**config.mk**
```make
export PLATFORM = asap7
export DESIGN_NAME = debug_control_unit
export DESIGN_NICKNAME = d
export VERILOG_FILES = /design/src/rtl/debug_control_unit_pkg.sv /design/src/rtl/debug_report_tx.sv /design/src/rtl/debug_control_unit.sv
export SDC_FILE = /design/constraint.sdc
export NUM_CORES = 1
export LEC_CHECK = 0
export ABC_AREA = 1
export BUFFER_PORTS_ARGS = -buffer_cell BUFx4_ASAP7_75t_R
export CAP_MARGIN = 20
export CORE_ASPECT_RATIO = 2
export CORE_UTILIZATION = 30
export CORNER = TC
export DETAILED_ROUTE_END_ITERATION = 10
export PLACE_DENSITY_LB_ADDON = 0.12
export SLEW_MARGIN = 20
export SYNTH_ARGS = -nofsm -noshare
export SYNTH_HDL_FRONTEND = slang
export SYNTH_SLANG_ARGS = --single-unit
```
**constraint.sdc**
```tcl
# times in ps, capacitances in fF
create_clock -name CLK100MHZ -period 420 [get_ports CLK100MHZ]
set_input_delay 21 -clock CLK100MHZ [delete_from_list [all_inputs] [get_ports CLK100MHZ]]
set_output_delay 21 -clock CLK100MHZ [all_outputs]
set_load 1 [all_outputs]
```
**src/rtl/debug_control_unit_pkg.sv**
```systemverilog
// Shared definitions for the UART debug sequencer: command bytes, FSM state
// encoding (also driven onto the LEDs) and the default halt opcode.
package debug_control_unit_pkg;

    // Command bytes received over the debug link
    localparam logic [7:0] CmdStart      = 8'h01;
    localparam logic [7:0] CmdContinuous = 8'h02;
    localparam logic [7:0] CmdStepMode   = 8'h03;
    localparam logic [7:0] CmdReprogram  = 8'h05;
    localparam logic [7:0] CmdStep       = 8'h06;

    // Opcode in bits [31:26] that ends programming and stops execution
    localparam logic [5:0] DefaultHaltOpcode = 6'b111111;

    // Encodings are fixed because dbg_state exposes them on the LEDs
    typedef enum logic [2:0] {
        StIdle     = 3'd0,
        StProgram  = 3'd1,
        StWaitMode = 3'd2,
        StRunCont  = 3'd3,
        StStepWait = 3'd4,
        StStepExec = 3'd5,
        StReport   = 3'd6,
        StDone     = 3'd7
    } dbg_state_e;

endpackage

```
**src/rtl/debug_report_tx.sv**
```systemverilog
// Serializes a NumBytes-byte payload, LSB first, onto the UART transmitter
// handshake. tx_start_o is held high across all bytes; tx_data_o advances on
// each tx_done_i and tx_start_o drops on the last one, when done_o pulses.
//
// Ports:
//   clk_i, rst_ni   clock, asynchronous active-low reset
//   start_i         one-cycle pulse: latch payload_i and begin sending
//   payload_i       bytes to send, byte 0 in bits [7:0]
//   done_o          one-cycle pulse (combinational) on the final tx_done_i
//   tx_start_o      registered transmit request level
//   tx_data_o       registered byte to transmit
//   tx_done_i       one-cycle pulse: current byte has been sent
module debug_report_tx #(
    parameter int unsigned NumBytes = 8
) (
    input  logic                    clk_i,
    input  logic                    rst_ni,
    input  logic                    start_i,
    input  logic [8*NumBytes-1:0]   payload_i,
    output logic                    done_o,
    output logic                    tx_start_o,
    output logic [7:0]              tx_data_o,
    input  logic                    tx_done_i
);

    localparam int unsigned IdxW = $clog2(NumBytes);

    logic [8*NumBytes-1:0] payload_q, payload_d;
    logic [IdxW-1:0]       idx_q, idx_d;
    logic                  tx_start_q, tx_start_d;
    logic [7:0]            tx_data_q, tx_data_d;
    logic                  last;

    assign last   = (idx_q == IdxW'(NumBytes - 1));
    assign done_o = tx_start_q && tx_done_i && last;

    always_comb begin
        payload_d  = payload_q;
        idx_d      = idx_q;
        tx_start_d = tx_start_q;
        tx_data_d  = tx_data_q;
        if (start_i) begin
            payload_d  = payload_i;
            idx_d      = '0;
            tx_start_d = 1'b1;
            tx_data_d  = payload_i[7:0];
        end else if (tx_start_q && tx_done_i) begin
            if (last) begin
                tx_start_d = 1'b0;
            end else begin
                idx_d     = idx_q + 1'b1;
                tx_data_d = payload_q[8*idx_d +: 8];
            end
        end
    end

    always_ff @(posedge clk_i or negedge rst_ni) begin
        if (!rst_ni) begin
            payload_q  <= '0;
            idx_q      <= '0;
            tx_start_q <= 1'b0;
            tx_data_q  <= '0;
        end else begin
            payload_q  <= payload_d;
            idx_q      <= idx_d;
            tx_start_q <= tx_start_d;
            tx_data_q  <= tx_data_d;
        end
    end

    assign tx_start_o = tx_start_q;
    assign tx_data_o  = tx_data_q;

endmodule

```
**src/rtl/debug_control_unit.sv**
```systemverilog
// Sequencer between the UART debug link and the MIPS pipeline. Assembles
// little-endian instructions from received bytes into instruction memory,
// then runs the CPU continuously or one cycle per STEP command, and reports
// {cycle_count, PC} as 8 bytes after every step and at halt.
//
// Ports:
//   CLK100MHZ, SWITCH_RESET   clock, asynchronous active-low reset
//   rx_done, rx_data          received byte strobe and data
//   tx_start, tx_data, tx_done  transmitter handshake (level request)
//   imem_wr_en/addr/data      instruction memory write port
//   cpu_reset, cpu_enable     pipeline reset (active high) and clock enable
//   cpu_halt, cpu_pc          pipeline status
//   dbg_state                 current state encoding for LEDs
module debug_control_unit
    import debug_control_unit_pkg::*;
#(
    parameter int unsigned LEN         = 32,
    parameter int unsigned ADDR_LEN    = 10,
    parameter logic [5:0]  HALT_OPCODE = DefaultHaltOpcode
) (
    input  logic                CLK100MHZ,
    input  logic                SWITCH_RESET,
    input  logic                rx_done,
    input  logic [7:0]          rx_data,
    output logic                tx_start,
    output logic [7:0]          tx_data,
    input  logic                tx_done,
    output logic                imem_wr_en,
    output logic [ADDR_LEN-1:0] imem_wr_addr,
    output logic [LEN-1:0]      imem_wr_data,
    output logic                cpu_reset,
    output logic                cpu_enable,
    input  logic                cpu_halt,
    input  logic [LEN-1:0]      cpu_pc,
    output logic [2:0]          dbg_state
);

    dbg_state_e          state_q, state_d;
    dbg_state_e          ret_q, ret_d;
    logic [ADDR_LEN-1:0] addr_q, addr_d;
    logic [1:0]          byte_idx_q, byte_idx_d;
    logic [LEN-1:0]      word_q, word_d;
    logic [LEN-1:0]      count_q, count_d;
    logic                wr_en_q, wr_en_d;
    logic [ADDR_LEN-1:0] wr_addr_q, wr_addr_d;
    logic [LEN-1:0]      wr_data_q, wr_data_d;
    logic                cpu_reset_q, cpu_reset_d;
    logic                cpu_enable_q, cpu_enable_d;

    logic [LEN-1:0]      word_next;
    logic                enter_prog;
    logic                rpt_start;
    logic                rpt_done;
    logic [2*LEN-1:0]    rpt_payload;

    always_comb begin
        state_d    = state_q;
        ret_d      = ret_q;
        addr_d     = addr_q;
        byte_idx_d = byte_idx_q;
        word_d     = word_q;
        count_d    = count_q;
        wr_en_d    = 1'b0;
        wr_addr_d  = wr_addr_q;
        wr_data_d  = wr_data_q;
        enter_prog = 1'b0;
        rpt_start  = 1'b0;

        word_next = word_q;
        word_next[8*byte_idx_q +: 8] = rx_data;

        unique case (state_q)
            StIdle: begin
                if (rx_done && rx_data == CmdStart) enter_prog = 1'b1;
            end
            StProgram: begin
                // Every byte is data here, including command values
                if (rx_done) begin
                    word_d     = word_next;
                    byte_idx_d = byte_idx_q + 1'b1;
                    if (byte_idx_q == 2'd3) begin
                        wr_en_d   = 1'b1;
                        wr_addr_d = addr_q;
                        wr_data_d = word_next;
                        addr_d    = addr_q + 1'b1;
                        // Stop at halt or at the last word; no address wrap
                        if (word_next[LEN-1 -: 6] == HALT_OPCODE ||
                            addr_q == {ADDR_LEN{1'b1}}) begin
                            state_d = StWaitMode;
                        end
                    end
                end
            end
            StWaitMode: begin
                if (rx_done) begin
                    if (rx_data == CmdContinuous) state_d = StRunCont;
                    else if (rx_data == CmdStepMode) state_d = StStepWait;
                    else if (rx_data == CmdReprogram) enter_prog = 1'b1;
                end
            end
            StRunCont: begin
                // The halting cycle is not counted
                if (cpu_halt) begin
                    state_d   = StReport;
                    ret_d     = StDone;
                    rpt_start = 1'b1;
                end else begin
                    count_d = count_q + 1'b1;
                end
            end
            StStepWait: begin
                // Halt takes priority over a coincident STEP
                if (cpu_halt) begin
                    state_d   = StReport;
                    ret_d     = StDone;
                    rpt_start = 1'b1;
                end else if (rx_done) begin
                    if (rx_data == CmdStep) state_d = StStepExec;
                    else if (rx_data == CmdReprogram) enter_prog = 1'b1;
                end
            end
            StStepExec: begin
                count_d   = count_q + 1'b1;
                state_d   = StReport;
                ret_d     = StStepWait;
                rpt_start = 1'b1;
            end
            StReport: begin
                if (rpt_done) state_d = ret_q;
            end
            StDone: begin
                if (rx_done && (rx_data == CmdReprogram || rx_data == CmdStart)) begin
                    enter_prog = 1'b1;
                end
            end
            default: state_d = StIdle;
        endcase

        if (enter_prog) begin
            state_d    = StProgram;
            addr_d     = '0;
            byte_idx_d = '0;
            count_d    = '0;
        end

        // Latched by the serializer only when rpt_start is high
        rpt_payload = {count_d, cpu_pc};

        cpu_reset_d  = state_d inside {StIdle, StProgram, StWaitMode};
        cpu_enable_d = state_d inside {StRunCont, StStepExec};
    end

    always_ff @(posedge CLK100MHZ or negedge SWITCH_RESET) begin
        if (!SWITCH_RESET) begin
            state_q      <= StIdle;
            ret_q        <= StIdle;
            addr_q       <= '0;
            byte_idx_q   <= '0;
            word_q       <= '0;
            count_q      <= '0;
            wr_en_q      <= 1'b0;
            wr_addr_q    <= '0;
            wr_data_q    <= '0;
            cpu_reset_q  <= 1'b1;
            cpu_enable_q <= 1'b0;
        end else begin
            state_q      <= state_d;
            ret_q        <= ret_d;
            addr_q       <= addr_d;
            byte_idx_q   <= byte_idx_d;
            word_q       <= word_d;
            count_q      <= count_d;
            wr_en_q      <= wr_en_d;
            wr_addr_q    <= wr_addr_d;
            wr_data_q    <= wr_data_d;
            cpu_reset_q  <= cpu_reset_d;
            cpu_enable_q <= cpu_enable_d;
        end
    end

    debug_report_tx #(
        .NumBytes (2 * LEN / 8)
    ) u_report_tx (
        .clk_i      (CLK100MHZ),
        .rst_ni     (SWITCH_RESET),
        .start_i    (rpt_start),
        .payload_i  (rpt_payload),
        .done_o     (rpt_done),
        .tx_start_o (tx_start),
        .tx_data_o  (tx_data),
        .tx_done_i  (tx_done)
    );

    assign imem_wr_en   = wr_en_q;
    assign imem_wr_addr = wr_addr_q;
    assign imem_wr_data = wr_data_q;
    assign cpu_reset    = cpu_reset_q;
    assign cpu_enable   = cpu_enable_q;
    assign dbg_state    = state_q;

endmodule
```
==> metrics.md, run 1 <==
| Metric | Value |
|---|---|
| Yosys synthesis warning count | `1` |
| Reg clk slew, reported paths | `around 14 ps` |
| Reg2reg start | `dbg_state[0]` |
| Clock sink count | `between 150 and 200` |
| Worst hold slack | `between 4 and 5 ps` |
| Mean area per synthesized cell | `0.136 um^2` |
| Die Span X | `between 15 and 20 um` |
| Router iterations before antenna repair | `4` |
| Wire length on M2 | `1310 um` |
| Max clock buf depth | `2` |
| Worst hold path type | `in2reg` |
| Worst-case reg-to-reg path depth | `8` |
| Global route overflow | `0` |
| Critical path launch point type | `register` |
| Sw Ratio | `a little under two fifths` |
| Gate Count Post-Synth | `1100` |
| Cell Area, Synth | `150 um^2` |
| DRT Wirelength | `~3600 um` |
| Status | `finished with violations` |
| Drt wl/cell | `between 2 and 2.5 um` |
| Hpwl dp | `between 2000 and 3000 um` |
| Fin worst setup slack | `-0.470 ps` |
| CTS buffer count | `17` |
| Hold Vio Cnt, Final | `0` |
| Fmax | `around 2400 MHz` |
| Slowest-stage cell, CP | `DFFASRHQNx1` |
| IO Port Bufs | `101` |
| TritonCTS clock tree | `done` |
| Fin Setup TNS | `-0.470 ps` |
| Antenna cell count | `0` |
| Area growth from synthesis to layout | `25.5%` |
| RR Endpoint | `u_report_tx.payload_q[8]` |
| DR vias | `about 10000` |
| Die Y | `33.6 um` |
| CP peak stage delay | `roughly 95 ps` |
| RSZ-0062 raised after global routing | `false` |
| Max Cap Violations | `0` |
| CP endpoint | `u_report_tx.payload_q[8]` |
| Critical path required time | `480 ps` |
| Final period utilization | `100%` |
| Register-to-register setup slack | `-0.5 ps` |
| P_leak | `133 nW` |
| Tmin final | `approximately 420 ps` |
| CP endpoint kind | `register` |
| PwrDens | `approximately 14000 nW/um^2` |
| Setup Viol. Count Final | `1` |
| Largest net degree at the start of global routing | `just under 100` |
| Internal Power | `~1.7 mW` |
| RD Place Congestion | `0.542` |
| Root Driver | `BUFx8` |
| Fillcell total | `around 2500` |
| # IOs | `between 100 and 150` |
| Share of cells above drive strength 1 | `23.9%` |
| Core ar. | `approximately 490 um^2` |
| PnR Total Power | `between 2 and 3 mW` |
| Largest fanout on the critical path | `96` |
| Worst rel slew slack | `30.1%` |
| Initial Util | `a little under a third` |
| WL M4 | `approximately 170 um` |
| Max H-tree Level | `4` |
| First-pass GRT wire length | `roughly 5500 um` |
| Initial DRC count | `~160` |
| Maximum vdd drop | `slightly above 7000 uV` |
| DRC viols | `0` |
| Worst-Margin Slew | `about 220 ps` |
| M3 WL | `just over 2000 um` |
| Commonest cells after routing, fill and taps aside | `192 x DFFASRHQNx1, 192 x TIEHIx1, 185 x NOR2x1, 183 x INVx1, 153 x AO21x1` |
| Clock network power share | `20.1%` |
| Number of global-route vias before repair | `~10000` |
| Placed cell count | `1593` |
| Final-stage net count | `between 1500 and 2000` |
| Flop pwr share | `a little over a third` |
| Max-slew violation count | `0` |
| Total track usage | `under 10%` |
| Crit Path Class | `reg2reg` |
| Critical path arrival | `just under 500 ps` |
| Net switching power figure | `around 990 uW` |
| Comb pwr share | `45.3%` |
| Critical-path cell list | `NOR2x2 -> AND3x1 -> AO21x1 -> AO21x2 -> BUFx24 -> NOR2x1 -> AO21x1 -> BUFx2` |
| Vias per cell | `roughly 6.0` |
| Post-CTS Repair Setup Buffers | `0` |
| Setup WS pre-CTS | `61.0 ps` |
| Failing checks | `negative setup slack` |
| # rows | `116` |
| CP dominant cell by count | `AO21x1` |
| Post_cts resized | `0` |
| Async SR Flop Fraction | `100%` |
| Unique masters post-synth | `40` |
| Non-Filler Instances | `between 1500 and 2000` |
| Antenna viol nets, final | `0` |
| Hold_buf cts | `92` |
| Clock latency on the worst-skew pair | `about 84 ps` |
| Synthesis-stage register bit count | `approximately 190` |
| CP startpoint | `dbg_state[0]` |
| Synth Flop Type | `DFFASRHQNx1` |
| Final Skew | `just over 10 ps` |
| Sequential-to-total area share from yosys stat | `approximately half` |
| Die area | `599 um^2` |
## cell type report
type | instances | area (um^2) | share of cell area [%]
Tap cell | 232 | 6.77 | 3.59
Tie cell | 192 | 8.40 | 4.46
Inverter | 195 | 8.78 | 4.66
Clock inverter | 11 | 1.21 | 0.643
Clock buffer | 20 | 5.66 | 3.00
Timing Repair Buffer | 219 | 20.3 | 10.8
Sequential cell | 192 | 72.8 | 38.7
Multi-Input combinational cell | 660 | 64.5 | 34.2
## worst min-delay path by stage
stage,start,endpoint,depth (start not counted)
final,cpu_pc[13],u_report_tx.payload_q[13],4
after global routing,cpu_pc[14],u_report_tx.payload_q[14],4
after CTS,cpu_pc[10],u_report_tx.payload_q[10],4
after detailed placement,SWITCH_RESET,u_report_tx.payload_q[27],1
after global placement,SWITCH_RESET,u_report_tx.payload_q[27],1
after floorplan,SWITCH_RESET,cpu_reset,0
## kinds of logic after synthesis
logic type,Yosys count,synth area share (%)
buffers and inverters,247,8.52
and+or+nand+nor,389,24.1
other,1,0.0291
AOI/OAI and AO/OA,266,18.3
DFF,192,48.5
xor gates and xnor gates,5,0.534
## worst max-delay path, delay by kind of cell (launching register included)
kind            cells  cell delay (ps)
compound gates      3               90
buf+inv             2               57
flops               1               95
simple gates        3               83
## through the flow
step	cell area (um^2)	utilization, %
global placement	174	35.2
floorplan	158	-
global route	188	38.1
detailed placement	174	35.2
finish	188	38.1
CTS	187	38.0
## sequential cells by signal, indices dropped and copies added (netlist names)
signal	count
cpu_reset	1
u_report_tx.idx_q	3
dbg_state	3
cpu_enable	1
ret_q	2
imem_wr_en	1
u_report_tx.tx_start_o	1
count_q	32
byte_idx_q	2
u_report_tx.payload_q	56
imem_wr_data	32
u_report_tx.tx_data_o	8
addr_q	10
imem_wr_addr	10
word_q	30
## cell usage after synthesis, types with 7 or more instances
library cell / n / area (um^2)
AND2x2: 46 / 4.02
AND3x1: 49 / 4.29
AND4x1: 7 / 0.714
AO21x1: 154 / 13.5
AO221x1: 12 / 1.75
AOI21x1: 34 / 3.97
BUFx2: 44 / 3.21
DFFASRHQNx1: 192 / 72.8
INVx1: 184 / 8.05
INVx2: 8 / 0.467
NAND2x1: 43 / 3.76
NAND3x1: 9 / 1.44
NOR2x1: 185 / 16.2
OA21x2: 16 / 1.63
OAI21x1: 27 / 3.15
OR3x1: 21 / 1.84
OR4x1: 7 / 0.714
## per-layer routing
metal	global-route usage, %	part of all wire, %	vias up
M4	1.71	4.6	34
M3	17.7	58	321
M7	0	0	-
M2	14.7	36	5942
M1	-	-	4057
M5	1.48	1.3	2
M6	0	0	0
## power by group through the flow
stage	clock, mW	sequential (mW)	combinational, mW
2_1_floorplan	0	0.908	0.907
3_3_place_gp	0	0.932	1.15
3_5_place_dp	0	0.932	1.15
4_1_cts	0.543	0.922	1.21
5_1_grt	0.558	0.933	1.27
6_report	0.532	0.919	1.20
Note: power is estimated with default switching activity, not from simulation.
==> run 2: changes to the inputs <==
--- a/config.mk
+++ b/config.mk
@@ -5,7 +5,7 @@
 export SDC_FILE = /design/constraint.sdc
 export NUM_CORES = 1
 export LEC_CHECK = 0
-export ABC_AREA = 1
+export ABC_AREA = 0
 export BUFFER_PORTS_ARGS = -buffer_cell BUFx4_ASAP7_75t_R
 export CAP_MARGIN = 20
 export CORE_ASPECT_RATIO = 2
@@ -13,6 +13,7 @@
 export CORNER = TC
 export DETAILED_ROUTE_END_ITERATION = 10
 export PLACE_DENSITY_LB_ADDON = 0.12
+export SKIP_CTS_REPAIR_TIMING = 1
 export SLEW_MARGIN = 20
 export SYNTH_ARGS = -nofsm -noshare
 export SYNTH_HDL_FRONTEND = slang
==> metrics.md, run 2 <==
| Metric | Value |
|---|---|
| Mean area per synthesized cell | `between 0.15 and 0.2 um^2` |
| Yosys synthesis warning count | `1` |
| Synth Flop Type | `DFFASRHQNx1` |
| Vias per cell | `about 6.2` |
| Unique masters post-synth | `36` |
| Sequential-to-total area share from yosys stat | `around 52%` |
| TritonCTS clock tree | `done` |
| Async SR Flop Fraction | `100%` |
| Area growth from synthesis to layout | `27.7%` |
| Final-stage net count | `between 1000 and 1500` |
| Largest fanout on the critical path | `14` |
| Final Skew | `a little over 7 ps` |
| Final Cell Area | `approximately 170 um^2` |
| Drt wl/cell | `about 2.1 um` |
| Critical path required time | `around 480 ps` |
| Max Cap Violations | `0` |
| Setup WS pre-CTS | `57.0 ps` |
| Die area | `roughly 540 um^2` |
| DR top layer | `M5` |
| Fin Setup TNS | `0 ps` |
| Synthesis-stage register bit count | `roughly 190` |
| Gate Count Post-Synth | `878` |
| Worst hold slack | `3.69 ps` |
| PwrDens | `approximately 11000 nW/um^2` |
| Most frequent cell after synthesis | `DFFASRHQNx1` |
| WL M4 | `roughly 160 um` |
| Net switching power figure | `633 uW` |
| Worst rel slew slack | `a little over a third` |
| Tmin final | `369 ps` |
| Antenna viol nets, final | `0` |
| Initial Util | `30.4%` |
| Die Span X | `17.0 um` |
| Max reg flops | `56` |
| Maximum vdd drop | `around 4500 uV` |
| Comb pwr share | `a little under two fifths` |
| Setup Viol. Count Final | `0` |
| Fin worst setup slack | `slightly above 50 ps` |
| Largest net degree at the start of global routing | `85` |
| Critical path arrival | `roughly 430 ps` |
| Largest cells by area after synthesis | `DFFASRHQNx1 52%, AO21x1 5.3%, NAND2x1 5.1%` |
| Initial DRC count | `about 180` |
| Worst-Margin Slew | `about 210 ps` |
| Commonest cells after routing, fill and taps aside | `186 x DFFASRHQNx1, 186 x TIEHIx1, 109 x BUFx2, 100 x BUFx4, 81 x AO21x1` |
| RD Place Congestion | `between 0.5 and 0.6` |
| Crit Path Class | `reg2reg` |
| Clock sink count | `about 190` |
| Sw Ratio | `34.0%` |
| Critical path launch point type | `register` |
| Fmax | `2710 MHz` |
| Final period utilization | `between 80% and 90%` |
| Post-synth top area share | `about 52%` |
| Die Y | `approximately 32 um` |
| # rows | `110` |
| # IOs | `102` |
| Wire length on M2 | `about 1200 um` |
| Max clock buf depth | `2` |
| CTS buffer count | `17` |
| Share of cells above drive strength 1 | `around a third` |
| CP endpoint kind | `register` |
| Total track usage | `6.96%` |
| RSZ-0062 raised after global routing | `false` |
| Hold Vio Cnt, Final | `0` |
| Worst hold path type | `in2reg` |
| Biggest register | `u_report_tx.payload_q` |
| Worst-case reg-to-reg path depth | `6` |
| Reg clk slew, reported paths | `roughly 14 ps` |
| Flop pwr share | `between 30% and 40%` |
| Antenna cell count | `0` |
| Max-slew violation count | `0` |
| Cell count of the worst hold path | `4` |
| Clock latency on the worst-skew pair | `between 80 and 90 ps` |
| IO Port Bufs | `~100` |
| DRC viols | `0` |
| Leading area contributor after synthesis | `DFFASRHQNx1` |
| M3 WL | `1760 um` |
| P_leak | `122 nW` |
| DR vias | `9272` |
| DRT Wirelength | `3180 um` |
| Clock network power share | `27.6%` |
| PnR Total Power | `~1.9 mW` |
| Cell Area, Synth | `135 um^2` |
| Hpwl dp | `roughly 2200 um` |
| Commonest cells in the netlist | `186 x DFFASRHQNx1, 81 x AO21x1, 79 x NAND2x1` |
| Status | `completed` |
| Number of global-route vias before repair | `8240` |
| Root Driver | `BUFx8` |
| Core ar. | `~440 um^2` |
| Max H-tree Level | `4` |
| First-pass GRT wire length | `4680 um` |
| Post-DP Area | `between 150 and 200 um^2` |
| Router iterations before antenna repair | `4` |
| Internal Power | `approximately 1.2 mW` |
| Global route overflow | `0` |
==> run 2: area by class of cell <==
| cell class | instances | area [um^2] |
|---|---|---|
| Clock buffer | 22 | 5.98 |
| Clock inverter | 7 | 0.539 |
| Fill cell | 2237 | 272 |
| Inverter | 71 | 3.16 |
| Multi-Input combinational cell | 563 | 56.9 |
| Sequential cell | 186 | 70.5 |
| Tap cell | 220 | 6.42 |
| Tie cell | 186 | 8.14 |
| Timing Repair Buffer | 231 | 20.7 |
==> run 2: cells by family after synthesis <==
family / Yosys count / synth area share [%]
compound gates: 210 / 16.8
flops: 186 / 52.2
xor+xnor: 30 / 3.57
other cells: 1 / 0.0324
simple gates: 323 / 21.7
buf+inv: 128 / 5.57
==> run 2: power groups by stage <==
stage | sequential [mW] | clock [mW] | combinational (mW)
floorplan | 0.634 | 0 | 0.513
global placement | 0.655 | 0 | 0.649
detailed placement | 0.654 | 0 | 0.652
CTS | 0.647 | 0.526 | 0.654
global route | 0.653 | 0.542 | 0.745
finish | 0.646 | 0.514 | 0.704
==> run 2: critical path: stages, from the launching register on <==
cell,delay [ps]
DFFASRHQNx1,69
OR2x2,34
OR4x1,45
OR4x1,79
OR5x1,59
XOR2x2,37
AND2x2,20
==> run 2: metal layers <==
metal | vias to the layer above | GRT usage (%)
M4 | 61 | 1.80
M7 | - | 0
M5 | 0 | 2.40
M6 | 0 | 0
M2 | 5376 | 14.2
M3 | 319 | 15.3
M1 | 3516 | -
==> run 2: worst paths after layout <==
check                                  from                   endpoint  slack [ps]
setup / recovery                 count_q[5]                count_q[26]          51
hold / removal                   cpu_pc[17]  u_report_tx.payload_q[17]           4
setup reg to reg                 count_q[5]                count_q[26]          51
hold reg to reg            imem_wr_data[30]           imem_wr_data[30]          56
max in group asynchronous      SWITCH_RESET                 word_q[15]         289
min in group asynchronous      SWITCH_RESET  u_report_tx.payload_q[59]           5
==> run 2: per-stage QoR <==
step           instances  util, %
2_1_floorplan       1063        -
3_3_place_gp        1350     35.6
3_5_place_dp        1350     35.6
4_1_cts             1379     37.0
5_1_grt             1486     38.8
6_report            1486     38.8
==> run 3: changes to the inputs <==
==> constraint.sdc (replaced) <==
# times in ps, capacitances in fF
create_clock -name CLK100MHZ -period 400 [get_ports CLK100MHZ]
set_input_delay 20 -clock CLK100MHZ [delete_from_list [all_inputs] [get_ports CLK100MHZ]]
set_output_delay 20 -clock CLK100MHZ [all_outputs]
set_load 1 [all_outputs]
==> metrics.md, run 3 (synthesized netlist as in run 2, its figures left out) <==
| Metric | Value |
|---|---|
| DRT Wirelength | `a little over 3000 um` |
| Die Span X | `between 15 and 20 um` |
| TritonCTS clock tree | `done` |
| Final Skew | `around 8.2 ps` |
| Status | `completed` |
| Worst rel slew slack | `between 40 and 50%` |
| Reg clk slew, reported paths | `~14 ps` |
| Max-slew violation count | `0` |
| Global route overflow | `0` |
| Fmax | `approximately 2600 MHz` |
| # IOs | `102` |
| Total track usage | `~7%` |
| PwrDens | `approximately 11000 nW/um^2` |
| CTS buffer count | `17` |
| Initial Util | `30.4%` |
| Commonest cells after routing, fill and taps aside | `186 x DFFASRHQNx1, 186 x TIEHIx1, 113 x BUFx2, 100 x BUFx4, 81 x AO21x1` |
| Setup Viol. Count Final | `0` |
| P_leak | `around 120 nW` |
| Critical path required time | `~470 ps` |
| Final Util | `between 30% and 40%` |
| Critical path launch point type | `register` |
| Max Cap Violations | `0` |
| Largest fanout on the critical path | `~80` |
| Crit Path Class | `reg2reg` |
| Fin Setup TNS | `0 ps` |
| Share of cells above drive strength 1 | `between 30% and 40%` |
| Root Driver | `BUFx8` |
| CP delay by family, top | `buffers and inverters` |
| Tmin final | `384 ps` |
| Biggest register | `u_report_tx.payload_q` |
| Hold Vio Cnt, Final | `0` |
| Die Y | `32.0 um` |
| Largest net degree at the start of global routing | `88` |
| Slowest-stage cell, CP | `DFFASRHQNx1` |
| Fillcell total | `roughly 2200` |
| # rows | `110` |
| Vias per cell | `about 6.1` |
| Hpwl dp | `2220 um` |
| DRC viols | `0` |
| Worst Path Buf+Inv | `4` |
| Final period utilization | `about 96%` |
| Maximum vdd drop | `approximately 4000 uV` |
| RSZ-0062 raised after global routing | `false` |
| Antenna viol nets, final | `0` |
| Number of global-route vias before repair | `a little over 8000` |
| Final-stage net count | `1312` |
| Worst hold path type | `in2reg` |
| DR vias | `around 9200` |
| Core ar. | `about 440 um^2` |
| Worst-Margin Slew | `approximately 170 ps` |
| Clock latency on the worst-skew pair | `82 ps` |
| Drt wl/cell | `2.08 um` |
| Die area | `544 um^2` |
| Max reg flops | `56` |
| First-pass GRT wire length | `4660 um` |
| CP endpoint kind | `register` |
| Initial DRC count | `between 150 and 200` |
| Router iterations before antenna repair | `4` |
| Max H-tree Level | `4` |
| Clock sink count | `about 190` |
| IO Port Bufs | `101` |
| Antenna cell count | `0` |
| Max clock buf depth | `2` |
| Critical-path cell list | `BUFx3 -> INVx2 -> AND3x1 -> OA21x2 -> OR2x2 -> BUFx10 -> NOR2x1 -> AO21x1 -> BUFx2` |
| Area growth from synthesis to layout | `28.8%` |
| RD Place Congestion | `0.558` |
| CP peak stage delay | `between 80 and 90 ps` |
| Critical path arrival | `456 ps` |
==> run 3: cell types whose count changed in the layout (fill, tap and decap cells not counted), sizes merged <==
cell / previous run / this run
BUF: 253 / 265
INV: 78 / 80
==> run 3: worst paths after layout <==
path / start / end / slack (ps) / cells past startpoint
max reg2reg: dbg_state[0] / u_report_tx.payload_q[15] / 16 / 9
min: cpu_pc[28] / u_report_tx.payload_q[28] / 3 / 4
min reg2reg: imem_wr_data[31] / imem_wr_data[31] / 56 / 1
min in group asynchronous: SWITCH_RESET / imem_wr_addr[1] / 9 / 5
max in group asynchronous: SWITCH_RESET / u_report_tx.payload_q[31] / 308 / 6
max: dbg_state[0] / u_report_tx.payload_q[15] / 16 / 9
==> run 3: final cells by class <==
cell class,count,area [um^2],share of cell area [%]
Clock buffer,23,6.08,3.50
Clock inverter,9,0.773,0.444
Tie cell,186,8.14,4.68
Tap cell,220,6.42,3.69
Timing Repair Buffer,242,21.9,12.6
Sequential cell,186,70.5,40.6
Multi-Input combinational cell,563,56.9,32.7
Inverter,71,3.16,1.82
==> run 3: power by group <==
part | internal (mW) | switching, mW
clock network | 0.327 | 0.233
registers | 0.589 | 0.0788
logic | 0.395 | 0.370
total | 1.31 | 0.682
==> run 3: worst reg2reg max path, stage by stage, from the launching register on <==
cell and delay [ps]:
DFFASRHQNx1 86, BUFx3 40, INVx2 20, AND3x1 30, OA21x2 27, OR2x2 29
BUFx10 37, NOR2x1 63, AO21x1 26, BUFx2 19
==> run 3: metal layers <==
layer | track usage [%] | up-vias | wire length (um) | share of wire (%)
M6 | 0 | 0 | 0 | 0
M7 | 0 | - | 0 | 0
M5 | 2.00 | 0 | 73 | 2.3
M2 | 13.7 | 5354 | 1100 | 35
M1 | - | 3541 | - | -
M3 | 15.9 | 257 | 1790 | 57
M4 | 1.74 | 54 | 153 | 4.9
==> run 3: through the flow <==
step	hold slack (ps)	instances	setup slack [ps]	cell area (um^2)	power, mW
finish	2.75	1500	16.3	174	1.99
global route	0.0274	1500	8.39	174	2.07
CTS	-39.9	1389	31.0	165	1.94
detailed placement	50.9	1357	38.3	159	1.38
global placement	52.2	1357	41.3	159	1.38
floorplan	-6.67	1063	70.2	143	1.20
